<file path="config.mk">
export PLATFORM = ihp-sg13g2
export DESIGN_NAME = mux_rr_arbiter
export DESIGN_NICKNAME = d
export VERILOG_FILES = /design/src/rtl/mux_rr_arbiter.sv
export SDC_FILE = /design/constraint.sdc
export NUM_CORES = 1
export LEC_CHECK = 0
export ABC_AREA = 1
export BUFFER_PORTS_ARGS = -buffer_cell sg13g2_buf_2
export CELL_PAD_IN_SITES_DETAIL_PLACEMENT = 1
export CELL_PAD_IN_SITES_GLOBAL_PLACEMENT = 2
export CORE_MARGIN = 20
export CORE_UTILIZATION = 21
export DETAILED_ROUTE_END_ITERATION = 10
export PLACE_DENSITY = 0.73
export SLEW_MARGIN = 0
export SYNTH_ARGS = -nofsm -noshare
export SYNTH_HDL_FRONTEND = slang
export SYNTH_SLANG_ARGS = --single-unit
</file>
<file path="constraint.sdc">
create_clock -name clk -period 1.1 [get_ports clk]
set_input_delay 0.165 -clock clk [delete_from_list [all_inputs] [get_ports clk]]
set_output_delay 0.165 -clock clk [all_outputs]
set_load 0.005 [all_outputs]
</file>
<file path="src/rtl/mux_rr_arbiter.sv">
// Round-robin packet arbiter. It drives the select of an internal bus mux that
// shares one valid/ready output channel among 2**SEL_WIDTH requesters. A grant
// is held until the beat carrying lst is accepted. The grant is also released
// when MAX_BEATS beats have been accepted.
// Optional feature: define MUX_RR_ARBITER_GNT_CNT_EN to add per-requester
// saturating grant counters on gnt_cnt_o.
module mux_rr_arbiter #(
  parameter int unsigned SEL_WIDTH = 2,
  parameter int unsigned DAT_WIDTH = 8,
  parameter int unsigned MAX_BEATS = 16
) (
  input  logic                                        clk,
  input  logic                                        rst_n,
  input  logic [(1<<SEL_WIDTH)-1:0]                   req_vld_i,
  input  logic [(1<<SEL_WIDTH)-1:0][DAT_WIDTH-1:0]    req_dat_i,
  input  logic [(1<<SEL_WIDTH)-1:0]                   req_lst_i,
  output logic [(1<<SEL_WIDTH)-1:0]                   req_rdy_o,
  output logic                                        vld_o,
  output logic [DAT_WIDTH-1:0]                        dat_o,
  output logic                                        lst_o,
  input  logic                                        rdy_i,
  output logic [SEL_WIDTH-1:0]                        sel_o,
`ifdef MUX_RR_ARBITER_GNT_CNT_EN
  output logic [(1<<SEL_WIDTH)-1:0][15:0]             gnt_cnt_o,
`endif
  output logic                                        busy_o
);

  localparam int unsigned N     = 1 << SEL_WIDTH;
  localparam int unsigned CNT_W = (MAX_BEATS > 1) ? $clog2(MAX_BEATS) : 1;

  localparam logic [0:0] StIdle = 1'b0;
  localparam logic [0:0] StBusy = 1'b1;

  logic [0:0]           state_q, state_d;
  logic [SEL_WIDTH-1:0] sel_q, sel_d;
  logic [SEL_WIDTH-1:0] last_gnt_q, last_gnt_d;
  logic [CNT_W-1:0]     beat_cnt_q, beat_cnt_d;

  logic [SEL_WIDTH-1:0] winner;
  logic [SEL_WIDTH-1:0] idx;
  logic                 any_req;
  logic                 busy;
  logic                 grant;
  logic                 accept;
  logic                 cnt_full;
  logic                 mux_vld;
  logic                 mux_lst;
  logic [DAT_WIDTH-1:0] mux_dat;

  // Bus mux: route the selected requester's beat to the output channel.
  always_comb begin
    mux_vld = req_vld_i[sel_q];
    mux_dat = req_dat_i[sel_q];
    mux_lst = req_lst_i[sel_q];
  end

  // Round-robin search starting just after the last granted requester.
  always_comb begin
    winner  = last_gnt_q;
    any_req = 1'b0;
    idx     = '0;
    for (int unsigned i = 1; i <= N; i++) begin
      // SEL_WIDTH-bit addition wraps modulo N
      idx = last_gnt_q + SEL_WIDTH'(i);
      if (!any_req && req_vld_i[idx]) begin
        winner  = idx;
        any_req = 1'b1;
      end
    end
  end

  // Output channel and per-requester ready, all gated by the grant.
  always_comb begin
    busy     = (state_q == StBusy);
    cnt_full = (beat_cnt_q == CNT_W'(MAX_BEATS - 1));
    busy_o   = busy;
    sel_o    = sel_q;
    vld_o    = busy & mux_vld;
    dat_o    = mux_dat;
    lst_o    = busy & (mux_lst | cnt_full);
    req_rdy_o = '0;
    if (busy) begin
      req_rdy_o[sel_q] = rdy_i;
    end
    accept = vld_o & rdy_i;
    grant  = (state_q == StIdle) & any_req;
  end

  // Next-state: grant in IDLE, count beats in BUSY, release on last beat.
  always_comb begin
    state_d    = state_q;
    sel_d      = sel_q;
    last_gnt_d = last_gnt_q;
    beat_cnt_d = beat_cnt_q;
    case (state_q)
      StIdle: begin
        if (grant) begin
          sel_d      = winner;
          state_d    = StBusy;
          beat_cnt_d = '0;
        end
      end
      default: begin
        if (accept) begin
          beat_cnt_d = beat_cnt_q + CNT_W'(1);
          if (lst_o) begin
            state_d    = StIdle;
            last_gnt_d = sel_q;
          end
        end
      end
    endcase
  end

  // State registers with synchronous active-low reset.
  always_ff @(posedge clk) begin
    if (!rst_n) begin
      state_q    <= StIdle;
      sel_q      <= '0;
      last_gnt_q <= SEL_WIDTH'(N - 1);
      beat_cnt_q <= '0;
    end else begin
      state_q    <= state_d;
      sel_q      <= sel_d;
      last_gnt_q <= last_gnt_d;
      beat_cnt_q <= beat_cnt_d;
    end
  end

`ifdef MUX_RR_ARBITER_GNT_CNT_EN
  logic [N-1:0][15:0] gnt_cnt_q, gnt_cnt_d;

  // Saturating per-requester grant counters, bumped on each IDLE->BUSY.
  always_comb begin
    gnt_cnt_d = gnt_cnt_q;
    for (int unsigned i = 0; i < N; i++) begin
      if (grant && (winner == SEL_WIDTH'(i)) && (gnt_cnt_q[i] != 16'hFFFF)) begin
        gnt_cnt_d[i] = gnt_cnt_q[i] + 16'd1;
      end
    end
  end

  // Grant counter registers.
  always_ff @(posedge clk) begin
    if (!rst_n) begin
      gnt_cnt_q <= '0;
    end else begin
      gnt_cnt_q <= gnt_cnt_d;
    end
  end

  assign gnt_cnt_o = gnt_cnt_q;
`endif

endmodule

</file>
==> results.py, run 1 <==
metrics = {
    "layout": {
        "drive_gt1_share_pct": 40.54,
        "register_area_um2": 448.2,
        "area_delta_synth_final_pct": 65.77,
        "diodes": 0,
        "instances_no_fill": 259,
        "multi_input_area_um2": 1063,
        "nets": 303,
        "fillers": 606,
    },
    "cts": {
        "htreeDepth": 1,
        "clock_latency_ns": 0.17,
        "hold_buffers": 0,
        "clkSinkCount": 9,
        "numCtsBuffers": 3,
        "cts_tree": "done",
        "clkTransAtPathRegs_ns": 0.05,
        "clockBufferDepth": 2,
        "cts-root-buf": "buf_4",
    },
    "floorplanning": {
        "rows": 22,
        "die_h_um": 127.6,
        "dieArea_um2": 16280,
        "initial_utilization_pct": 22.18,
        "ios": 60,
        "core_um2": 7265,
        "die_w_um": 127.6,
        "tap_cells": 0,
    },
    "critical_path": {
        "crit_start": "sel_o[0]",
        "cp-end-kind": "primary output",
        "crit_required_ns": 0.94,
        "crit_type": "flip-flop to primary output",
        "reg2reg_from": "last_gnt_q[0]",
        "critical_path_arrival_ns": 1.00,
        "critPathLaunchType": "flip-flop",
        "cp_max_fo": 5,
    },
    "synth": {
        "ys_ff_latch": 9,
        "yosys.area.top_type": "dfrbpq_1",
        "synth_ff_type": "dfrbpq_1",
        "synth.cell_area_um2": 1611,
        "synthDistinctLibCells": 23,
        "synthTopCellsByArea": "dfrbpq_1, nand2_1, a22oi_1",
        "synth_top_area_share_pct": 27.38,
        "synth_common_cells": "nand2_1, a22oi_1, inv_1",
        "yosysMostFrequentCell": "nand2_1",
        "synth_cells": 145,
        "ys_warn_count": 1,
        "avgSynthCellArea_um2": 11.11,
        "ys_seq_area_share_pct": 27.38,
    },
    "global_route": {
        "grt_pass1_vias": 1329,
        "overflow": 0,
        "grt_start_max_net_pins": 9,
        "grt_pass1_wl_um": 8517,
        "grtUsageTotal_pct": 4.739,
        "antenna_found_initial": 0,
    },
    "sta": {
        "worst_slew_pin_slew_ns": 0.1652,
        "fin_worst_skew_ns": 0.005646,
        "timing.final.crit_share_pct": 106.0,
        "grt_setup_unrepaired": "true",
        "drv_fanout": 0,
        "fmax_mhz": 858.0,
        "final_max_slew_viol_count": 0,
        "setup_viol": 8,
        "layout_setup_ws_ns": -0.06554,
        "hold_slack_ns": 0.1831,
        "period_needed_ns": 1.166,
        "finalHoldViolations": 0,
        "slew_headroom_pct": 93.41,
    },
    "outcome": {
        "violations": "setup timing",
        "status": "finished, violations left",
    },
    "routing": {
        "metal4WireLength_um": 24,
        "wl_per_cell_um": 22.77,
        "wl_metal3_um": 2938,
        "top_layer": "Metal4",
        "drt_iter0_drc": 41,
        "ant_nets": 0,
        "vias": 1262,
        "postRouteWirelength_um": 5897,
        "drc": 0,
        "viasPerCell": 4.873,
        "wl_metal2_um": 2934,
        "dr.pass1.iters": 4,
    },
    "pwr": {
        "leakage_nw": 271.2,
        "ir_worst_vdd_mv": 5.236,
        "seq_power_share_pct": 39.4,
        "combPwrFrac_pct": 46.1,
        "p_per_area_nw_per_um2": 488.8,
        "p_int_w": 0.0008993,
        "p_switching_w": 0.0004059,
        "switching_share_pct": 31.09,
        "clock_power_share_pct": 14.5,
        "total_power_w": 0.001306,
    },
    "hold_path": {
        "hold_class": "primary input to flip-flop",
        "hp-start": "rst_n",
    },
    "placement": {
        "dp.final_hpwl_um": 4937,
        "dpl.cell_count": 244,
        "gp_congestion": 0.5015,
        "port_buffers": 59,
        "dp_slack_ns": -0.1285,
    },
    "run": {
        "cap_viol_max_count": 0,
    },
}
cell families after synthesis:
| logic type | Yosys count | share of synthesized area [%] |
|---|---|---|
| AND/OR/NAND/NOR | 82 | 42.13 |
| buffers and inverters | 21 | 9.013 |
| flip-flops | 9 | 27.38 |
| other | 1 | 0.4506 |
| AO/OA/AOI/OAI | 30 | 19.22 |
| XOR/XNOR | 2 | 1.803 |
sequential cells by signal, summed over array words and instances (netlist names):
signal	flops
beat_cnt_q	4
sel_o	2
busy_o	1
last_gnt_q	2
worst max-delay path, stage by stage (launching register included):
cell and delay (ns):
dfrbpq_2 0.22, inv_2 0.04, nor2_2 0.04, buf_2 0.08, a22oi_1 0.09, nand3_1 0.13, buf_1 0.09, and2_1 0.06
buf_2 0.07
placed cells by master, fill, tap and decap left out, types with 7 or more instances in the layout:
master / instances
buf_2: 64
nand2_1: 34
nor2_1: 8
buf_1: 36
nor2_2: 7
a22oi_1: 18
nand2_2: 11
inv_1: 14
tiehi: 9
nand3_1: 10
layer usage:
layer / GRT usage, % / up-vias
Metal2: 11.21 / 552
Metal4: 0 / 0
Metal5: 0 / -
Metal1: - / 704
Metal3: 8.108 / 6
metrics by stage:
step                      TNS, ns  cell area (µm²)  util (%)
after CTS                 -0.3770             2586     35.59
after global routing       -1.413             2671     36.76
after detailed placement  -0.6933             2422     33.34
after floorplan                 0             1669         -
final                     -0.2507             2671     36.76
after global placement    -0.7004             2422     33.34
cell type report:
| cell class | count | area share, % |
|---|---|---|
| sequential | 9 | 16.78 |
| clock buffer | 3 | 1.630 |
| inverter | 19 | 4.416 |
| multi-input combinational | 114 | 39.81 |
| timing repair buffer | 104 | 34.71 |
| tie | 9 | 2.446 |
| clock inverter | 1 | 0.2038 |
timing repair:
action                                  4_1_cts  5_1_grt
setup buffers                                10        4
resized for setup                            20       13
pin swaps                                     7        8
endpoints found under the setup margin       19       22
path summary, 6_finish.rpt:
path / end / cells after the start / slack [ns]
max: lst_o / 8 / -0.07
min: beat_cnt_q[0] / 3 / 0.18
max reg2reg: beat_cnt_q[3] / 11 / -0.06
min reg2reg: beat_cnt_q[0] / 1 / 0.31
power groups by stage:
stage / clock (W) / sequential (W) / combinational [W]
floorplan: 0 / 0.000506 / 0.000264
global placement: 0 / 0.000511 / 0.000528
detailed placement: 0 / 0.000512 / 0.000526
CTS: 0.000195 / 0.000512 / 0.000567
global route: 0.000208 / 0.000517 / 0.000669
finish: 0.000190 / 0.000514 / 0.000602
(Power assumes the default switching activity.)
==> inputs of run 2 (changes only) <==
--- a/config.mk
+++ b/config.mk
@@ -7,11 +7,13 @@
 export LEC_CHECK = 0
 export ABC_AREA = 1
 export BUFFER_PORTS_ARGS = -buffer_cell sg13g2_buf_2
+export CAP_MARGIN = 15
 export CELL_PAD_IN_SITES_DETAIL_PLACEMENT = 1
 export CELL_PAD_IN_SITES_GLOBAL_PLACEMENT = 2
 export CORE_MARGIN = 20
 export CORE_UTILIZATION = 21
 export DETAILED_ROUTE_END_ITERATION = 10
+export MAX_ROUTING_LAYER = Metal4
 export PLACE_DENSITY = 0.73
 export SLEW_MARGIN = 0
 export SYNTH_ARGS = -nofsm -noshare
==> results.py, run 2 (synthesis gave the netlist of run 1 again) <==
metrics = {
    "layout": {
        "fillers": 605,
        "drive_gt1_share_pct": 42.53,
        "largest-register": "beat_cnt_q",
        "area_delta_synth_final_pct": 69.14,
        "instances_no_fill": 261,
        "largest_reg_flops": 4,
        "final_area_um2": 2725,
        "nets": 305,
        "final_core_util_pct": 37.51,
        "final_cell_mix": "buf_2, buf_1, nand2_1",
        "diodes": 0,
        "layout_commonest_cell": "buf_2",
    },
    "routing": {
        "drt_iter0_drc": 38,
        "viasPerCell": 4.851,
        "dr.pass1.iters": 4,
        "vias": 1266,
        "wl_per_cell_um": 22.58,
        "ant_nets": 0,
        "postRouteWirelength_um": 5893,
        "drc": 0,
    },
    "pwr": {
        "switching_share_pct": 31.10,
        "seq_power_share_pct": 38.7,
        "clock_power_share_pct": 14.4,
        "p_switching_w": 0.0004134,
        "combPwrFrac_pct": 47.0,
        "leakage_nw": 268.9,
        "ir_worst_vdd_mv": 4.442,
        "p_int_w": 0.0009156,
        "p_per_area_nw_per_um2": 487.8,
    },
    "critical_path": {
        "cp_max_fo": 5,
        "worst-path-buf-inv": 4,
        "crit_type": "flip-flop to primary output",
        "critPathLaunchType": "flip-flop",
        "reg2reg_from": "last_gnt_q[0]",
        "cp_top_family": "buffers and inverters",
        "crit_slowest_cell": "dfrbpq_2",
        "worst_path_largest_cell_delay_ns": 0.22,
        "reg2reg_to": "beat_cnt_q[3]",
        "path_common_cell": "buf_2",
        "crit_required_ns": 0.94,
        "reg2regPathDepth": 9,
        "worstPathCellList": "inv_2, nor2_2, buf_2, a22oi_1, nand3_1, buf_1, and2_1, buf_2",
        "rrSetupSlack_ns": -0.07,
        "cp-end-kind": "primary output",
        "critical_path_arrival_ns": 1.02,
    },
    "cts": {
        "hold_buffers": 0,
        "clkSinkCount": 9,
        "clkTransAtPathRegs_ns": 0.05,
        "cts_tree": "done",
        "clockBufferDepth": 2,
        "htreeDepth": 1,
        "clock_latency_ns": 0.17,
        "numCtsBuffers": 3,
        "cts-root-buf": "buf_4",
    },
    "global_route": {
        "grtUsageTotal_pct": 6.599,
        "overflow": 0,
        "grt_pass1_wl_um": 8539,
        "grt_pass1_vias": 1334,
        "antenna_found_initial": 0,
        "grt_start_max_net_pins": 9,
    },
    "floorplanning": {
        "tap_cells": 0,
        "die_h_um": 127.6,
        "core_um2": 7265,
        "initial_utilization_pct": 22.18,
        "rows": 22,
        "die_w_um": 127.6,
        "ios": 60,
        "dieArea_um2": 16280,
    },
    "sta": {
        "fin_worst_skew_ns": 0.005198,
        "period_needed_ns": 1.188,
        "final_max_slew_viol_count": 0,
        "timing.final.crit_share_pct": 108.0,
        "layout_setup_ws_ns": -0.08751,
        "finalHoldViolations": 0,
        "grt_setup_unrepaired": "true",
        "worst_slew_pin_slew_ns": 0.1651,
        "setup_tns_ns": -0.3651,
        "fmax_mhz": 842.1,
        "drv_fanout": 0,
        "setup_viol": 12,
        "slew_headroom_pct": 93.41,
    },
    "hold_path": {
        "holdPathStages": 3,
        "hp-start": "rst_n",
        "hold_class": "primary input to flip-flop",
        "hold-path-endpoint": "beat_cnt_q[0]",
    },
    "placement": {
        "dpl.cell_count": 244,
        "dp.final_hpwl_um": 4937,
        "port_buffers": 59,
        "gp_congestion": 0.6185,
        "placed_area_um2": 2422,
    },
    "outcome": {
        "status": "finished, violations left",
        "violations": "setup timing",
    },
    "run": {
        "cap_viol_max_count": 0,
    },
}
[run 2: cell types whose count changed in the layout (fill, tap and decap cells not counted), sizes merged]
cell  delta
buf      +2
[run 2: through the flow]
step	total power, W	hold WS, ns	setup slack [ns]
after floorplan	0.0007700	0.2773	0.03768
after global placement	0.001039	0.2993	-0.1282
after detailed placement	0.001038	0.3051	-0.1285
after CTS	0.001274	0.1871	-0.06817
after global routing	0.001418	0.1840	-0.1710
final	0.001329	0.1854	-0.08751
[run 2: cell type report]
type | instances | area (µm²) | area share [%]
sequential | 9 | 448.2 | 16.44
clock buffer | 3 | 43.55 | 1.598
multi-input combinational | 114 | 1074 | 39.41
clock inverter | 1 | 5.443 | 0.1997
tie | 9 | 65.32 | 2.397
inverter | 19 | 119.8 | 4.394
timing repair buffer | 106 | 968.9 | 35.55
[run 2: how the worst max path moves through the flow]
stage,from,end,slack (ns),depth (start not counted)
finish,sel_o[0],lst_o,-0.09,8
global route,sel_o[0],lst_o,-0.17,8
CTS,sel_o[0],lst_o,-0.07,8
detailed placement,last_gnt_q[0],beat_cnt_q[3],-0.13,9
global placement,last_gnt_q[0],beat_cnt_q[1],-0.13,11
floorplan,sel_o[1],beat_cnt_q[1],0.04,10
[run 2: tightest hold or removal path: cells and delay by family]
kind                   cells  cell delay (ns)
buffers and inverters      1             0.08
AO/OA/AOI/OAI              2             0.08
[run 2: per-layer routing]
layer	up-vias	track usage, %	wire (µm)
Metal5	-	-	0
Metal4	0	0	32
Metal3	8	8.108	2897
Metal2	551	11.21	2962
Metal1	707	-	-
[run 2: repair_timing]
action	4_1_cts	5_1_grt
hold endpoints to repair	0	0
cloned	0	0
gates resized for setup	20	21
setup buffers	10	6
pin swaps	7	9
endpoints found under the setup margin	19	22
[run 2: power groups by stage]
stage          Clock (W)  Combinational [W]  Sequential [W]
2_1_floorplan          0           0.000264        0.000506
3_3_place_gp           0           0.000528        0.000511
3_5_place_dp           0           0.000526        0.000512
4_1_cts         0.000195           0.000567        0.000512
5_1_grt         0.000208           0.000692        0.000518
6_report        0.000191           0.000624        0.000514
==> inputs of run 3 (changes only) <==
--- a/config.mk
+++ b/config.mk
@@ -11,10 +11,11 @@
 export CELL_PAD_IN_SITES_DETAIL_PLACEMENT = 1
 export CELL_PAD_IN_SITES_GLOBAL_PLACEMENT = 2
 export CORE_MARGIN = 20
-export CORE_UTILIZATION = 21
+export CORE_UTILIZATION = 24
 export DETAILED_ROUTE_END_ITERATION = 10
 export MAX_ROUTING_LAYER = Metal4
-export PLACE_DENSITY = 0.73
+export PLACE_DENSITY = 0.79
+export REMOVE_ABC_BUFFERS = 1
 export SLEW_MARGIN = 0
 export SYNTH_ARGS = -nofsm -noshare
 export SYNTH_HDL_FRONTEND = slang
==> constraint.sdc (replaced) <==
create_clock -name clk -period 1.2 [get_ports clk]
set_input_delay 0.18 -clock clk [delete_from_list [all_inputs] [get_ports clk]]
set_output_delay 0.18 -clock clk [all_outputs]
set_load 0.005 [all_outputs]
==> results.py, run 3 (synthesis gave the netlist of run 1 again) <==
metrics = {
    "global_route": {
        "grt_pass1_wl_um": 7970,
        "grtUsageTotal_pct": 6.703,
        "overflow": 0,
        "grt_pass1_vias": 1260,
        "antenna_found_initial": 0,
        "grt_start_max_net_pins": 9,
    },
    "pwr": {
        "p_int_w": 0.0007643,
        "ir_worst_vdd_mv": 4.006,
        "leakage_nw": 218.0,
        "combPwrFrac_pct": 43.3,
        "seq_power_share_pct": 42.0,
        "total_power_w": 0.001108,
        "switching_share_pct": 31.02,
        "clock_power_share_pct": 14.8,
        "p_switching_w": 0.0003438,
        "p_per_area_nw_per_um2": 460.0,
    },
    "placement": {
        "gp_congestion": 0.5946,
        "port_buffers": 59,
        "dp_slack_ns": -0.04103,
        "dpl.cell_count": 221,
        "dp.final_hpwl_um": 5038,
    },
    "critical_path": {
        "cp-end-kind": "flip-flop",
        "reg2regPathDepth": 10,
        "critical_path_arrival_ns": 1.19,
        "crit_type": "flip-flop to flip-flop",
        "crit_required_ns": 1.25,
        "critPathLaunchType": "flip-flop",
        "cp_max_fo": 8,
    },
    "sta": {
        "period_needed_ns": 1.141,
        "slew_headroom_pct": 93.44,
        "worst_slew_pin_slew_ns": 0.1644,
        "final_max_slew_viol_count": 0,
        "layout_setup_ws_ns": 0.05895,
        "setup_viol": 0,
        "finalHoldViolations": 0,
        "drv_fanout": 0,
        "fmax_mhz": 876.4,
        "grt_setup_unrepaired": "true",
        "timing.final.crit_share_pct": 95.09,
        "fin_worst_skew_ns": 0.001191,
    },
    "floorplanning": {
        "initial_utilization_pct": 26.12,
        "die_w_um": 121.9,
        "die_h_um": 121.9,
        "core_um2": 6169,
        "ios": 60,
        "rows": 20,
        "dieArea_um2": 14870,
        "tap_cells": 0,
    },
    "routing": {
        "dr.pass1.iters": 4,
        "drc": 0,
        "viasPerCell": 5.137,
        "wl_per_cell_um": 24.30,
        "postRouteWirelength_um": 5663,
        "vias": 1197,
        "drt_iter0_drc": 64,
        "ant_nets": 0,
    },
    "cts": {
        "clkSinkCount": 9,
        "cts_tree": "done",
        "clock_latency_ns": 0.17,
        "numCtsBuffers": 3,
        "htreeDepth": 1,
        "cts-root-buf": "buf_4",
        "hold_buffers": 0,
        "clockBufferDepth": 2,
        "clkTransAtPathRegs_ns": 0.04,
    },
    "outcome": {
        "status": "completed",
    },
    "layout": {
        "largest-register": "beat_cnt_q",
        "final_cell_mix": "buf_2, nand2_1, a22oi_1",
        "drive_gt1_share_pct": 39.06,
        "register_area_um2": 446.3,
        "layout_commonest_cell": "buf_2",
        "multi_input_area_um2": 1047,
        "largest_reg_flops": 4,
        "instances_no_fill": 233,
        "fillers": 508,
        "area_delta_synth_final_pct": 49.55,
        "diodes": 0,
        "nets": 277,
    },
    "hold_path": {
        "hold_class": "primary input to flip-flop",
        "holdPathStages": 2,
    },
    "run": {
        "cap_viol_max_count": 0,
    },
}
==> run 3: per-stage QoR <==
stage	setup TNS (ns)	hold slack [ns]	utilization (%)	instance area, µm²
after global routing	-0.04989	0.1705	39.06	2410
after CTS	0	0.1672	37.62	2321
after global placement	0	0.2958	36.53	2253
after floorplan	0	0.2668	-	1638
after detailed placement	-0.1093	0.3100	36.53	2253
final	0	0.1705	39.06	2410
==> run 3: path summary, 6_finish.rpt <==
kind	startpoint	endpoint	slack, ns
worst max-delay path	last_gnt_q[0]	beat_cnt_q[1]	0.06
worst max register to register	last_gnt_q[0]	beat_cnt_q[1]	0.06
worst min-delay path	rst_n	busy_o	0.17
worst min register to register	beat_cnt_q[0]	beat_cnt_q[0]	0.31
==> run 3: layer usage <==
layer   routed length, µm  GRT usage (%)  vias to the layer above
Metal5                  0              -                        -
Metal4                 12              0                        0
Metal2               2712          10.90                      538
Metal3               2939          8.610                        4
Metal1                  -              -                      655
==> run 3: area by class of cell <==
cell class / instances / share of cell area, %
inverter: 19 / 4.895
tie: 9 / 2.711
sequential: 9 / 18.52
multi-input combinational: 114 / 43.45
clock inverter: 1 / 0.2259
clock buffer: 3 / 1.807
timing repair buffer: 78 / 28.39
==> run 3: critical path, stage by stage (launching register included) <==
cell      delay [ns]
dfrbpq_2        0.24
xor2_1          0.16
inv_1           0.07
nand2_1         0.05
nand2_2         0.07
a21oi_2         0.08
nand2_2         0.06
nand2_2         0.07
nand2_2         0.08
nand2_1         0.05
nor2b_2         0.09
==> run 3: timing repair <==
| action | 4_1_cts | 5_1_grt |
|---|---|---|
| pin swaps | 0 | 3 |
| gates resized for setup | 7 | 7 |
| setup buffers | 0 | 8 |
| setup endpoints to repair | 15 | 19 |
==> run 3: power by group through the flow <==
stage / Sequential, W / Combinational, W / Clock (W)
2_1_floorplan: 0.000466 / 0.000234 / 0
3_3_place_gp: 0.000467 / 0.000428 / 0
3_5_place_dp: 0.000469 / 0.000444 / 0
4_1_cts: 0.000468 / 0.000453 / 0.000169
5_1_grt: 0.000469 / 0.000531 / 0.000179
6_report: 0.000465 / 0.000479 / 0.000164
